File: src/rtl/cpu_run_pkg.sv
// Shared types for the CPU run controller: run states, rate_sel encodings and
// the rate_sel -> clk_in-cycles-per-pulse mapping.
package cpu_run_pkg;

  typedef enum logic [1:0] {
    ST_HALT = 2'd0,
    ST_RUN  = 2'd1,
    ST_STEP = 2'd2
  } run_state_e;

  localparam logic [1:0] RATE_FULL     = 2'd0;
  localparam logic [1:0] RATE_MID      = 2'd1;
  localparam logic [1:0] RATE_SLOW     = 2'd2;
  localparam logic [1:0] RATE_SLOW_ALT = 2'd3;

  function automatic int unsigned rate_divisor(input logic [1:0]  sel,
                                               input int unsigned div_mid,
                                               input int unsigned div_slow);
    rate_divisor = div_slow;
    case (sel)
      RATE_FULL:               rate_divisor = 1;
      RATE_MID:                rate_divisor = div_mid;
      RATE_SLOW, RATE_SLOW_ALT: rate_divisor = div_slow;
    endcase
  endfunction

endpackage

File: src/rtl/cpu_run_controller_btn_sync_edge.sv
// Button conditioner: 2-flop synchronizer plus one-cycle rising-edge pulse.
// A raw rise sampled at edge E makes o_rise high in the cycle ending at E+2.
module btn_sync_edge (
  input  logic clk_in,
  input  logic rst,
  input  logic i_btn,
  output logic o_rise
);

  logic [1:0] r_sync;
  logic       r_prev;
  logic [1:0] r_live;
  logic       r_arm;

  always_ff @(posedge clk_in or posedge rst) begin
    if (rst) begin
      r_sync <= '0;
      r_prev <= 1'b0;
      r_live <= '0;
      r_arm  <= 1'b0;
    end else begin
      r_sync <= {r_sync[0], i_btn};
      r_prev <= r_sync[1];
      r_live <= {r_live[0], 1'b1};
      // Arm only after a genuinely sampled low, so a button held through
      // reset release cannot look like a fresh press.
      r_arm  <= r_arm | (r_live[1] & ~r_sync[1]);
    end
  end

  assign o_rise = r_sync[1] & ~r_prev & r_arm;

endmodule

File: src/rtl/cpu_run_controller.sv
// CPU run/step/halt controller producing a rate-divided cpu_en strobe.
// Optional feature: define BREAKPOINT_EN to halt RUN on a pc == bp_addr match.
module cpu_run_controller
  import cpu_run_pkg::*;
#(
  parameter int unsigned DIV_MID  = 100,
  parameter int unsigned DIV_SLOW = 100_000_000
) (
  input  logic        clk_in,
  input  logic        rst,
  input  logic        btn_run,
  input  logic        btn_step,
  input  logic        btn_halt,
  input  logic [1:0]  rate_sel,
  input  logic [31:0] pc,
  input  logic [31:0] bp_addr,
  input  logic        bp_valid,
  output logic        cpu_en,
  output logic [1:0]  state,
  output logic [15:0] step_count
);

  localparam int DW = (DIV_SLOW > 1) ? $clog2(DIV_SLOW) : 1;

  run_state_e      r_state, w_state_nxt;
  logic            r_cpu_en, w_en_nxt;
  logic [15:0]     r_step_cnt;
  logic [DW-1:0]   r_div, w_div_nxt, w_div_last;
  logic [1:0]      r_rate_q;
  logic            w_run_e, w_step_e, w_halt_e, w_rate_chg;

  btn_sync_edge u_run  (.clk_in(clk_in), .rst(rst), .i_btn(btn_run),  .o_rise(w_run_e));
  btn_sync_edge u_step (.clk_in(clk_in), .rst(rst), .i_btn(btn_step), .o_rise(w_step_e));
  btn_sync_edge u_halt (.clk_in(clk_in), .rst(rst), .i_btn(btn_halt), .o_rise(w_halt_e));

  assign w_div_last = DW'(rate_divisor(rate_sel, DIV_MID, DIV_SLOW) - 1);
  assign w_rate_chg = (rate_sel != r_rate_q);

`ifdef BREAKPOINT_EN
  logic r_skip_bp, w_skip_nxt, w_bp_hit;
  assign w_bp_hit = bp_valid && (pc == bp_addr) && !r_skip_bp;
`else
  logic w_unused_bp;
  assign w_unused_bp = ^{pc, bp_addr, bp_valid};
`endif

  always_comb begin
    w_state_nxt = r_state;
    w_en_nxt    = 1'b0;
    w_div_nxt   = r_div;
`ifdef BREAKPOINT_EN
    w_skip_nxt  = r_skip_bp;
`endif
    case (r_state)
      ST_HALT: begin
        // halt beats run beats step
        if (!w_halt_e) begin
          if (w_run_e) begin
            w_state_nxt = ST_RUN;
            w_div_nxt   = '0;
`ifdef BREAKPOINT_EN
            w_skip_nxt  = 1'b1;
`endif
          end else if (w_step_e) begin
            w_state_nxt = ST_STEP;
            w_en_nxt    = 1'b1;
          end
        end
      end
      ST_RUN: begin
        if (w_halt_e) begin
          w_state_nxt = ST_HALT;
          w_div_nxt   = '0;
        end else if (w_rate_chg) begin
          w_div_nxt = '0;
        end else if (r_div == w_div_last) begin
          w_div_nxt = '0;
`ifdef BREAKPOINT_EN
          if (w_bp_hit) begin
            w_state_nxt = ST_HALT;
          end else begin
            w_en_nxt   = 1'b1;
            w_skip_nxt = 1'b0;
          end
`else
          w_en_nxt = 1'b1;
`endif
        end else begin
          w_div_nxt = r_div + DW'(1);
        end
      end
      ST_STEP: w_state_nxt = ST_HALT;
      default: w_state_nxt = ST_HALT;
    endcase
  end

  always_ff @(posedge clk_in or posedge rst) begin
    if (rst) begin
      r_state    <= ST_HALT;
      r_cpu_en   <= 1'b0;
      r_step_cnt <= '0;
      r_div      <= '0;
      r_rate_q   <= RATE_FULL;
    end else begin
      r_state  <= w_state_nxt;
      r_cpu_en <= w_en_nxt;
      r_div    <= w_div_nxt;
      r_rate_q <= rate_sel;
      if (w_en_nxt) r_step_cnt <= r_step_cnt + 16'd1;
    end
  end

`ifdef BREAKPOINT_EN
  always_ff @(posedge clk_in or posedge rst) begin
    if (rst) r_skip_bp <= 1'b0;
    else     r_skip_bp <= w_skip_nxt;
  end
`endif

  assign cpu_en     = r_cpu_en;
  assign state      = r_state;
  assign step_count = r_step_cnt;

endmodule

File: config.mk
export PLATFORM = ihp-sg13g2
export DESIGN_NAME = cpu_run_controller
export DESIGN_NICKNAME = d
export VERILOG_FILES = /design/src/rtl/cpu_run_pkg.sv /design/src/rtl/cpu_run_controller_btn_sync_edge.sv /design/src/rtl/cpu_run_controller.sv
export SDC_FILE = /design/constraint.sdc
export NUM_CORES = 1
export LEC_CHECK = 0
export ABC_AREA = 1
export BUFFER_PORTS_ARGS = -buffer_cell sg13g2_buf_2
export CORE_AREA = 20 20 118 121
export CTS_CLUSTER_SIZE = 8
export DETAILED_ROUTE_END_ITERATION = 10
export DIE_AREA = 0 0 138 141
export PLACE_DENSITY = 0.85
export RECOVER_POWER = 100
export SLEW_MARGIN = 5
export SYNTH_ARGS = -nofsm -noshare
export SYNTH_HDL_FRONTEND = slang
export SYNTH_SLANG_ARGS = --single-unit
File: constraint.sdc
create_clock -name clk_in -period 3.9 [get_ports clk_in]
set_input_delay 0.39 -clock clk_in [delete_from_list [all_inputs] [get_ports clk_in]]
set_output_delay 0.39 -clock clk_in [all_outputs]
set_load 0.05 [all_outputs]
---- Word-level counts from Yosys, hierarchy flattened ----
Cells that the tools add are included.
storage, ports and cells
  flip-flop bits (word level) ............. 66
  input port bits ......................... 72
  output and inout bits ................... 19
  logic and storage cells ................. 73
cells by class
  $add $sub $neg .......................... 3
  equal/unequal tests ..................... 10
  muxes and demuxes ....................... 19
  bitwise logic cells ..................... 18
  reductions and logical operators ........ 6
operators by type and width
  kind                     count
  $mux W27                 5
  $pmux W27 S3             1
  $pmux W27 S2             1
  $add A27 B1 Y27 const B  1
  $eq A27 B27 Y1           1
  $sub A27 B1 Y27 const B  1
  $add A16 B1 Y16 const B  1
  $and A1 B1 Y1            9
  $mux W2                  4
  $mux W1                  6
  $not A1 Y1               6
  $reduce_and A3 Y1        2
  $eq A2 B1 Y1 const B     2
  $eq A2 B2 Y1 const B     2
  $logic_not A2 Y1         2
  $ne A2 B2 Y1 const B     2
  $pmux W2 S2              1
  $ne A3 B1 Y1 const B     1
  $or A1 B1 Y1             3
  $ne A2 B1 Y1 const B     1
  $ne A2 B2 Y1             1
  $pmux W1 S2              1
  $reduce_bool A2 Y1       1
  $reduce_or A2 Y1         1

---- Logic depth before layout (Yosys ltp) ----
Gate-level depths: netlist of run 1.
  depth after elaboration ................. 9
  depth in mapped cells ................... 12
  depth with buffers taken out ............ 12

---- Modules after synthesis ----
A second synthesis of run 1 with hierarchy kept.
second synthesis, totals
  cells, all modules ...................... 320
  area, all modules ....................... 5401.4 µm²
modules (own cells, without submodules)
  module              times used  cells each  area an instance (µm²)  sequential area each (µm²)
  cpu_run_controller  1           278         4312.8                  2351.5
  btn_sync_edge       3           14          362.9                   293.9

---- Worst setup path before layout of run 1 ----
OpenSTA, ideal clock, no wires.
  kind .................................... register -> register
  start ................................... register r_step_cnt[0], in the netlist step_count[0]
  end ..................................... register r_step_cnt[15], in the netlist step_count[15]
  setup time .............................. 0.120 ns
  arrival ................................. 1.344 ns
  required time ........................... 3.780 ns
  path slack .............................. 2.436 ns
  stages on the path, launching flop included .. 13
  path buffers ............................ 0
  clock period less this slack ............ 1.464 ns
  cells stage by stage .................... dfrbpq_1 > nand3_1 > nor2_2 > nand3_1 > nor2b_1 > nand2_1 > nor2b_1 > nand2_1 > nor2_2 > nand2_1 > xnor2_1 > nand2_1 > nand2_1
between the ends
  longest elaborated chain between the ends .. 1
RTL lines
  item                    line                       text
  from (decl)             cpu_run_controller.sv:27   logic [15:0] r_step_cnt;
  from (signal assigned)  cpu_run_controller.sv:109  if (w_en_nxt) r_step_cnt <= r_step_cnt + 16'd1;
  $add A16 B1 Y16         cpu_run_controller.sv:109
No other way between the ends.
A chain may end at the register's enable or synchronous reset.

---- Worst setup path in the final report of run 1 ----
  start ................................... register r_div[2]
  end ..................................... register r_step_cnt[12], in the netlist step_count[12]
between the ends
  longest elaborated chain between the ends .. 5
RTL lines
  item                    line                       text
  from (decl)             cpu_run_controller.sv:28   logic [DW-1:0] r_div, w_div_nxt, w_div_last;
  from (signal assigned)  cpu_run_controller.sv:107  r_div <= w_div_nxt;
  $eq A27 B27 Y1          cpu_run_controller.sv:76   end else if (r_div == w_div_last) begin
  $mux W1                 cpu_run_controller.sv:76
  $mux W1                 cpu_run_controller.sv:74   end else if (w_rate_chg) begin
  $mux W1                 cpu_run_controller.sv:71   if (w_halt_e) begin
  $pmux W1 S2             cpu_run_controller.sv:54   case (r_state)
No other way between the ends.

==> results of run 1 <==
[synthesized netlist by cell type (2+ instances only)]
library cell	n	area, µm²
o21ai_1	16	145
inv_1	44	240
nand2_2	2	21.8
nand2_1	51	370
nand3b_1	4	50.8
xor2_1	4	58.1
nor2b_2	2	25.4
nor2_2	3	32.7
a21oi_1	9	81.6
nand3_1	17	154
and3_1	2	25.4
dfrbpq_1	62	3040
buf_2	3	27.2
nor2b_1	7	63.5
and2_1	5	45.4
nand4_1	7	76.2
nor3_2	2	32.7
xnor2_1	17	247
nor2_1	30	218
nor3_1	21	191
nor4_1	3	32.7
nand2b_1	3	27.2
[layer usage]
layer   vias to the layer above  wire [µm]
Metal5                        -          0
Metal3                       38       3300
Metal2                      938       4450
Metal1                     1179          -
Metal4                        0        194
[final timing paths]
path,from,to,slack (ns),depth (start not counted)
worst max register to register,r_div[2]$_DFFE_PP0P_,step_count[12]$_DFFE_PP0P_,2.16,12
worst max-delay path,r_div[2]$_DFFE_PP0P_,step_count[12]$_DFFE_PP0P_,2.16,12
worst min register to register,u_step.r_sync[0]$_DFF_PP0_,u_step.r_sync[1]$_DFF_PP0_,0.19,0
worst min-delay path,btn_run,u_run.r_sync[0]$_DFF_PP0_,0.14,1
min in group asynchronous,rst,r_div[7]$_DFFE_PP0P_,0.34,2
max in group asynchronous,rst,step_count[11]$_DFFE_PP0P_,2.85,5
[state kept, by name (all words and copies together) (netlist names), 2 cells and up]
| signal | count |
|---|---|
| r_rate_q | 2 |
| r_div | 27 |
| u_step.r_sync | 2 |
| u_halt.r_live | 2 |
| state | 2 |
| u_run.r_sync | 2 |
| u_halt.r_sync | 2 |
| step_count | 16 |
[power by group]
group	switching, mW	internal (mW)
combinational	0.108	0.0447
clock	0.170	0.310
sequential	0.0249	0.906
[layout by cell type, fill, tap and decap left out, drive strengths merged, types with 4 or more instances in the layout]
master / netlist / layout
buf: 4 / 56
nand3b: 4 / 4
o21ai: 16 / 16
nand3: 17 / 17
nand2: 53 / 53
nor2b: 9 / 9
inv: 44 / 46
xor2: 4 / 4
nand4: 7 / 7
dfrbpq: 62 / 62
xnor2: 17 / 17
a21oi: 9 / 9
and2: 5 / 5
nor3: 23 / 23
nand2b: 4 / 4
nor2: 33 / 33
[critical path, cell delays in order, from the launching register on]
cell      delay (ns)
dfrbpq_1        0.22
nand2_1         0.10
nor2b_1         0.14
nand3_1         0.16
nand2_1         0.06
nand3_1         0.09
nor2b_1         0.09
nand2_1         0.10
nand2_1         0.12
buf_1           0.16
buf_1           0.18
nand2_1         0.09
xnor2_1         0.10
[cell type report]
class                      instances  area share
clock buffer                      17      0.0667
clock inverter                     2     0.00185
inverter                          44      0.0408
multi-input combinational        207       0.323
sequential                        62       0.517
tie                                1     0.00124
timing repair buffer              39      0.0491
[through the flow]
stage                     utilization  hold WS (ns)  area, µm²
final                           0.613         0.142       5870
after global routing            0.613         0.114       5870
after CTS                       0.621         0.128       5940
after detailed placement        0.578         0.184       5540
after global placement          0.578         0.184       5540
after floorplan                     -         0.184       5250
[cells by family (layout without fill, tap and decap cells)]
kind of cell,Yosys count,count (layout),share of synthesized area
other,1,1,0.00138
XOR/XNOR,21,21,0.0581
AND/OR/NAND/NOR,160,160,0.263
flip-flops,62,62,0.579
buffers and inverters,48,102,0.0522
AO/OA/AOI/OAI,26,26,0.0460
==> flow_summary.rst, run 1 <==
.. list-table::
   :header-rows: 1

   * - Metric
     - Value
   * - P per Cell Area
     - about 270 nW/µm²
   * - Gr usage total
     - 0.0607
   * - MaxCap Viol Count
     - 0
   * - Final critical path time including I/O delays and setup
     - between 1.5 and 2 ns
   * - Setup total negative slack
     - 0 ns
   * - Number of setup violations in the final report
     - 0
   * - Total area of multi-input combinational cells
     - roughly 1900 µm²
   * - Wire length of the first global-routing pass
     - around 13000 µm
   * - Crit start category
     - flip-flop
   * - Global routing usage on Metal3
     - 0.0909
   * - Vias post-DR
     - between 2000 and 2500
   * - Post-layout power
     - between 1.5 and 2 mW
   * - Metal4 Track Usage GR
     - 0
   * - Number of clock buffers inserted by TritonCTS
     - 17
   * - Unrepaired setup endpoints after global routing
     - false
   * - # Taps
     - 0
   * - Syn-to-layout area delta
     - 12.0%
   * - Initial antenna violation count
     - 0
   * - DP Cell Count
     - around 350
   * - Final nets
     - roughly 440
   * - Result of the run
     - complete, but fails checks
   * - Fillers
     - approximately 510
   * - Congestion Overflow GR
     - 0
   * - Hold_buf cts
     - 0
   * - Initial DRC count
     - between 100 and 150
   * - RePlAce Congestion
     - around 0.50
   * - Max clock buf depth
     - 2
   * - Cells after Synth
     - about 320
   * - Hold Path Class
     - in -> reg
   * - Post-synthesis sequential area ratio
     - 0.579
   * - Depth of the CTS H-tree
     - 4
   * - Hold Violations, Final
     - 0
   * - Remaining antenna violation count after routing
     - 0
   * - Cell area after synthesis
     - 5250 µm²
   * - Count of TritonRoute iterations in the first routing pass
     - 4
   * - Unique cell type count in the Yosys netlist
     - 26
   * - Die W
     - between 100 and 150 µm
   * - Final Max Tran Viols
     - 0
   * - Post-detailed-routing wire length
     - 7940 µm
   * - Final worst setup slack
     - 2.16 ns
   * - Period Utilization, post-route
     - 0.447
   * - Setup Slack @ Placement
     - approximately 2.1 ns
   * - Most congested layer reported by global routing
     - Metal2
   * - TritonCTS clock tree
     - built
   * - Final non-filler cell total
     - 372
   * - Wirelength per Cell
     - ~21 µm
   * - Leakage power of the design
     - approximately 260 nW
   * - Pin count of the biggest net entering global routing
     - 17
   * - Worst slew margin
     - 0.868
   * - IO buf count
     - 25
   * - Post-CTS Setup Bufs
     - 0
   * - Post-cts sizing count
     - 0
   * - Row count
     - 26
   * - Fraction of final layout cells with drive strength greater than 1
     - 0.0645
   * - Synth Net Count
     - between 300 and 400
   * - Clock root buffer
     - buf_4
   * - Initial standard-cell utilization of the core
     - 0.548
   * - Height of the die
     - 141 µm
   * - Metal2 Use GR
     - 0.162
   * - Placeable core area
     - approximately 9600 µm²
   * - Least-Margin Pin Slew
     - 0.330 ns
   * - Clock transition time at the flip-flop clock pins of the worst setup and hold paths
     - around 0.03 ns
   * - Warnings, synthesis
     - 1
   * - Number of max-fanout violations in the final report
     - 1
   * - Required time worst endpoint
     - 4.11 ns
   * - Post-Synthesis Mean Instance Area
     - ~16 µm²
   * - Critical path endpoint category
     - flip-flop
   * - Area used by sequential logic in the layout
     - a little over 3000 µm²
   * - Maximum resistive drop on vdd
     - 2.68 mV
   * - Post-DP HPWL
     - ~6100 µm
   * - Die Outline Area
     - 19500 µm²
   * - Vias per cell
     - 5.79
   * - Data arrival time of the critical path
     - about 2 ns
   * - Main synth FF type
     - dfrbpq_1
   * - Startpoint-to-endpoint class of the critical path
     - reg -> reg
   * - Number of antenna repair diodes
     - 0
   * - Number of global-route vias before repair
     - between 2000 and 2500
   * - Clk Latency, worst-skew pair
     - roughly 0.33 ns
   * - #FFs+latches synth
     - 62
   * - DRC violation count after routing
     - 0
   * - Failing checks
     - fanout limit
   * - Clock Skew
     - 0.00385 ns
   * - FMAX
     - about 0.57 GHz
   * - CTS sink count
     - 62
   * - I/O pin cnt
     - 91
   * - Max Fanout on Critical Path
     - 8
Power figures use the tool's default switching activity.
==> run 2: changes to the inputs <==
--- a/config.mk
+++ b/config.mk
@@ -7,11 +7,11 @@
 export LEC_CHECK = 0
 export ABC_AREA = 1
 export BUFFER_PORTS_ARGS = -buffer_cell sg13g2_buf_2
-export CORE_AREA = 20 20 118 121
+export CORE_AREA = 20 20 127 130
 export CTS_CLUSTER_SIZE = 8
 export DETAILED_ROUTE_END_ITERATION = 10
-export DIE_AREA = 0 0 138 141
-export PLACE_DENSITY = 0.85
+export DIE_AREA = 0 0 147 150
+export PLACE_DENSITY = 0.76
 export RECOVER_POWER = 100
 export SLEW_MARGIN = 5
 export SYNTH_ARGS = -nofsm -noshare
==> constraint.sdc (replaced) <==
create_clock -name clk_in -period 1.45 [get_ports clk_in]
set_input_delay 0.145 -clock clk_in [delete_from_list [all_inputs] [get_ports clk_in]]
set_output_delay 0.145 -clock clk_in [all_outputs]
set_load 0.05 [all_outputs]
==> run 2 against run 1 <==
  * Non-clock buffer count up 36
  * Clock power rose to 2.7 times the previous value
  * The run ends with fanout limit, setup timing unresolved
  * Sequential power rose to 2.7 times the previous value
  * Wire length up 5.2%
==> flow_summary.rst, run 2 (synthesis results as in run 1) <==
.. list-table::
   :header-rows: 1

   * - Metric
     - Value
   * - Leakage power of the design
     - 344 nW (+33%)
   * - TritonCTS clock tree
     - built
   * - Die W
     - 147 µm (+6.5%)
   * - Timing startpoint of the critical path
     - r_div[0]$_DFFE_PP0P_
   * - Failing checks
     - fanout limit, setup timing
   * - Remaining antenna violation count after routing
     - 0 (unchanged)
   * - Reg-to-reg slack, setup
     - -0.07 ns (-2.23 ns)
   * - Required time worst endpoint
     - 1.63 ns (-2.48 ns)
   * - Register with the most flip-flops
     - r_div
   * - Crit start category
     - flip-flop
   * - Clk pwr share
     - 0.300 (-0.007)
   * - Height of the die
     - 150 µm (+6.4%)
   * - Row count
     - 28 (+7.7%)
   * - Max clock buf depth
     - 2 (unchanged)
   * - # Taps
     - 0 (unchanged)
   * - P per Cell Area
     - 677 nW/µm² (+150%)
   * - FMAX
     - 0.659 GHz (+15%)
   * - Clock transition time at the flip-flop clock pins of the worst setup and hold paths
     - 0.03 ns (about the same)
   * - CTS sink count
     - 62 (unchanged)
   * - Data arrival time of the critical path
     - 1.70 ns (-0.25 ns)
   * - Count of TritonRoute iterations in the first routing pass
     - 5 (+1)
   * - I/O pin cnt
     - 91 (unchanged)
   * - DRC violation count after routing
     - 0 (unchanged)
   * - Number of setup violations in the final report
     - 3 (+3)
   * - Crit path buf inv count
     - 2 (unchanged)
   * - Startpoint-to-endpoint class of the critical path
     - reg -> reg
   * - Final Max Tran Viols
     - 0 (unchanged)
   * - Highest-count cells in the layout ignoring fill and taps
     - buf_1 (62), dfrbpq_1 (57), inv_1 (44)
   * - Initial DRC count
     - 83 (-24%)
   * - Depth of the CTS H-tree
     - 4 (unchanged)
   * - Result of the run
     - complete, but fails checks
   * - Hold Path Class
     - in -> async
   * - Number of global-route vias before repair
     - 2275 (+3.6%)
   * - Initial antenna violation count
     - 0 (unchanged)
   * - Least-Margin Pin Slew
     - 0.251 ns (-0.0791 ns)
   * - IO buf count
     - 25 (unchanged)
   * - Number of clock buffers inserted by TritonCTS
     - 17 (unchanged)
   * - Post-DP HPWL
     - 6130 µm (+1.2%)
   * - Congestion Overflow GR
     - 0 (unchanged)
   * - Clock root buffer
     - buf_4
   * - Wirelength per Cell
     - 20.5 µm (-4.1%)
   * - Number of antenna repair diodes
     - 0 (unchanged)
   * - Proportion of power drawn by combinational gates
     - 0.120 (+0.023)
   * - Internal Pwr Total
     - 3.45 mW (+170%)
   * - Gr usage total
     - 0.0535 (-0.00721)
   * - Seq pwr share
     - 0.580 (-0.015)
   * - Number of max-fanout violations in the final report
     - 1 (unchanged)
   * - Worst slew margin
     - 0.900 (+0.0316)
   * - Unrepaired setup endpoints after global routing
     - true
   * - Syn-to-layout area delta
     - 20.7%
   * - Final worst setup slack
     - -0.0680 ns (-2.23 ns)
   * - Setup Slack @ Placement
     - -0.0134 ns (-2.08 ns)
   * - Period Utilization, post-route
     - 1.05 (+0.600)
   * - Leading cell type in the layout, fill and taps excluded
     - buf_1
   * - Final critical path time including I/O delays and setup
     - 1.52 ns (-0.225 ns)
   * - Wire length of the first global-routing pass
     - 13200 µm (+0.16%)
   * - Cell-by-cell trace of the critical path
     - nand2_2, nor2_2, nand3_1, buf_1, nor3_2, buf_1, and2_2, nand3_1, nor2b_1, nor2_1, nor3_1
   * - Fraction of final layout cells with drive strength greater than 1
     - 0.147 (+0.0825)
   * - Clk Latency, worst-skew pair
     - 0.32 ns (about the same)
   * - Pin count of the biggest net entering global routing
     - 17 (unchanged)
   * - Psw
     - 0.838 mW (+180%)
   * - Post-detailed-routing wire length
     - 8360 µm (+5.2%)
   * - Max Fanout on Critical Path
     - 3 (-5)
   * - Vias post-DR
     - 2297 (+6.6%)
   * - Cell with the largest stage delay on the worst path
     - dfrbpq_2
   * - Vias per cell
     - 5.63 (-2.8%)
   * - Initial standard-cell utilization of the core
     - 0.465 (-0.0827)
   * - Post-layout power
     - 4.28 mW (+170%)
   * - RePlAce Congestion
     - 0.512 (+2.7%)
   * - Die Outline Area
     - 22100 µm² (+13%)
   * - Clock Skew
     - 0.00502 ns (+0.00117 ns)
   * - MaxCap Viol Count
     - 0 (unchanged)
   * - Kind of cell adding the most delay to the critical path
     - simple AND/OR/NAND/NOR gates
   * - Final nets
     - 480 (+8.1%)
   * - Origin of the critical flop-to-flop path
     - r_div[0]$_DFFE_PP0P_
   * - Placeable core area
     - 11300 µm² (+18%)
   * - Hold Violations, Final
     - 0 (unchanged)
   * - Switching portion of total power
     - 0.196 (+0.00214)
   * - Critical path endpoint category
     - flip-flop
   * - Maximum cell stage delay along the critical path
     - 0.20 ns (-0.02 ns)
   * - Maximum resistive drop on vdd
     - 6.72 mV (+150%)
   * - Flip-flop count of the largest register, all copies and words added
     - 27 (unchanged)
   * - Core Util, Final
     - 0.561 (-0.0520)
run 2: changes by cell type in the layout (fill, tap and decap cells not counted), sizes merged:
cell / change
dlygate4sd3: +5
buf: +31
run 2: stage by stage:
step                      cells  hold WS (ns)  TNS (ns)  instance area, µm²
final                       408         0.172    -0.129                6330
after global routing        408         0.188     -1.29                6330
after CTS                   393         0.177         0                6160
after detailed placement    369         0.184   -0.0134                5670
after global placement      369         0.184         0                5670
after floorplan             318         0.177         0                5250
run 2: final cells by class:
type / count / area (µm²)
Fill cell: 614 / 4950
Sequential cell: 62 / 3050
Multi-Input combinational cell: 207 / 2000
Timing Repair Buffer: 75 / 633
Clock buffer: 17 / 392
Inverter: 44 / 243
Clock inverter: 2 / 10.9
Tie cell: 1 / 7.26
run 2: metal layers:
layer / wire length [µm] / vias up / global-route usage / share of wire
Metal1: - / 1252 / - / -
Metal2: 4620 / 1005 / 0.134 / 0.55
Metal3: 3510 / 40 / 0.0856 / 0.42
Metal4: 222 / 0 / 0.000646 / 0.027
Metal5: 0 / - / 0 / 0
run 2: what timing repair did:
item / 4_1_cts / 5_1_grt
endpoints found under the hold margin: 5 / 0
hold buffers: 5 / 0
pin swaps: 0 / 15
gates resized for setup: 1 / 30
setup buffers: 0 / 15
setup endpoints to repair: 1 / 29
run 2: path summary, 6_finish.rpt:
kind,cells after the start,endpoint
worst min-delay path,2,step_count[15]$_DFFE_PP0P_
worst max-delay path,11,r_div[21]$_DFFE_PP0P_
worst min register to register,0,u_halt.r_live[1]$_DFF_PP0_
min in group clk_in,0,u_halt.r_live[1]$_DFF_PP0_
max in group asynchronous,4,r_div[20]$_DFFE_PP0P_
worst max register to register,11,r_div[21]$_DFFE_PP0P_
run 2: power groups by stage:
stage / Clock (mW) / Sequential, mW / Combinational [mW]
final: 1.29 / 2.49 / 0.513
after global routing: 1.38 / 2.49 / 0.557
after CTS: 1.31 / 2.48 / 0.502
after detailed placement: 0 / 2.50 / 0.492
after global placement: 0 / 2.50 / 0.482
after floorplan: 0 / 2.62 / 0.210
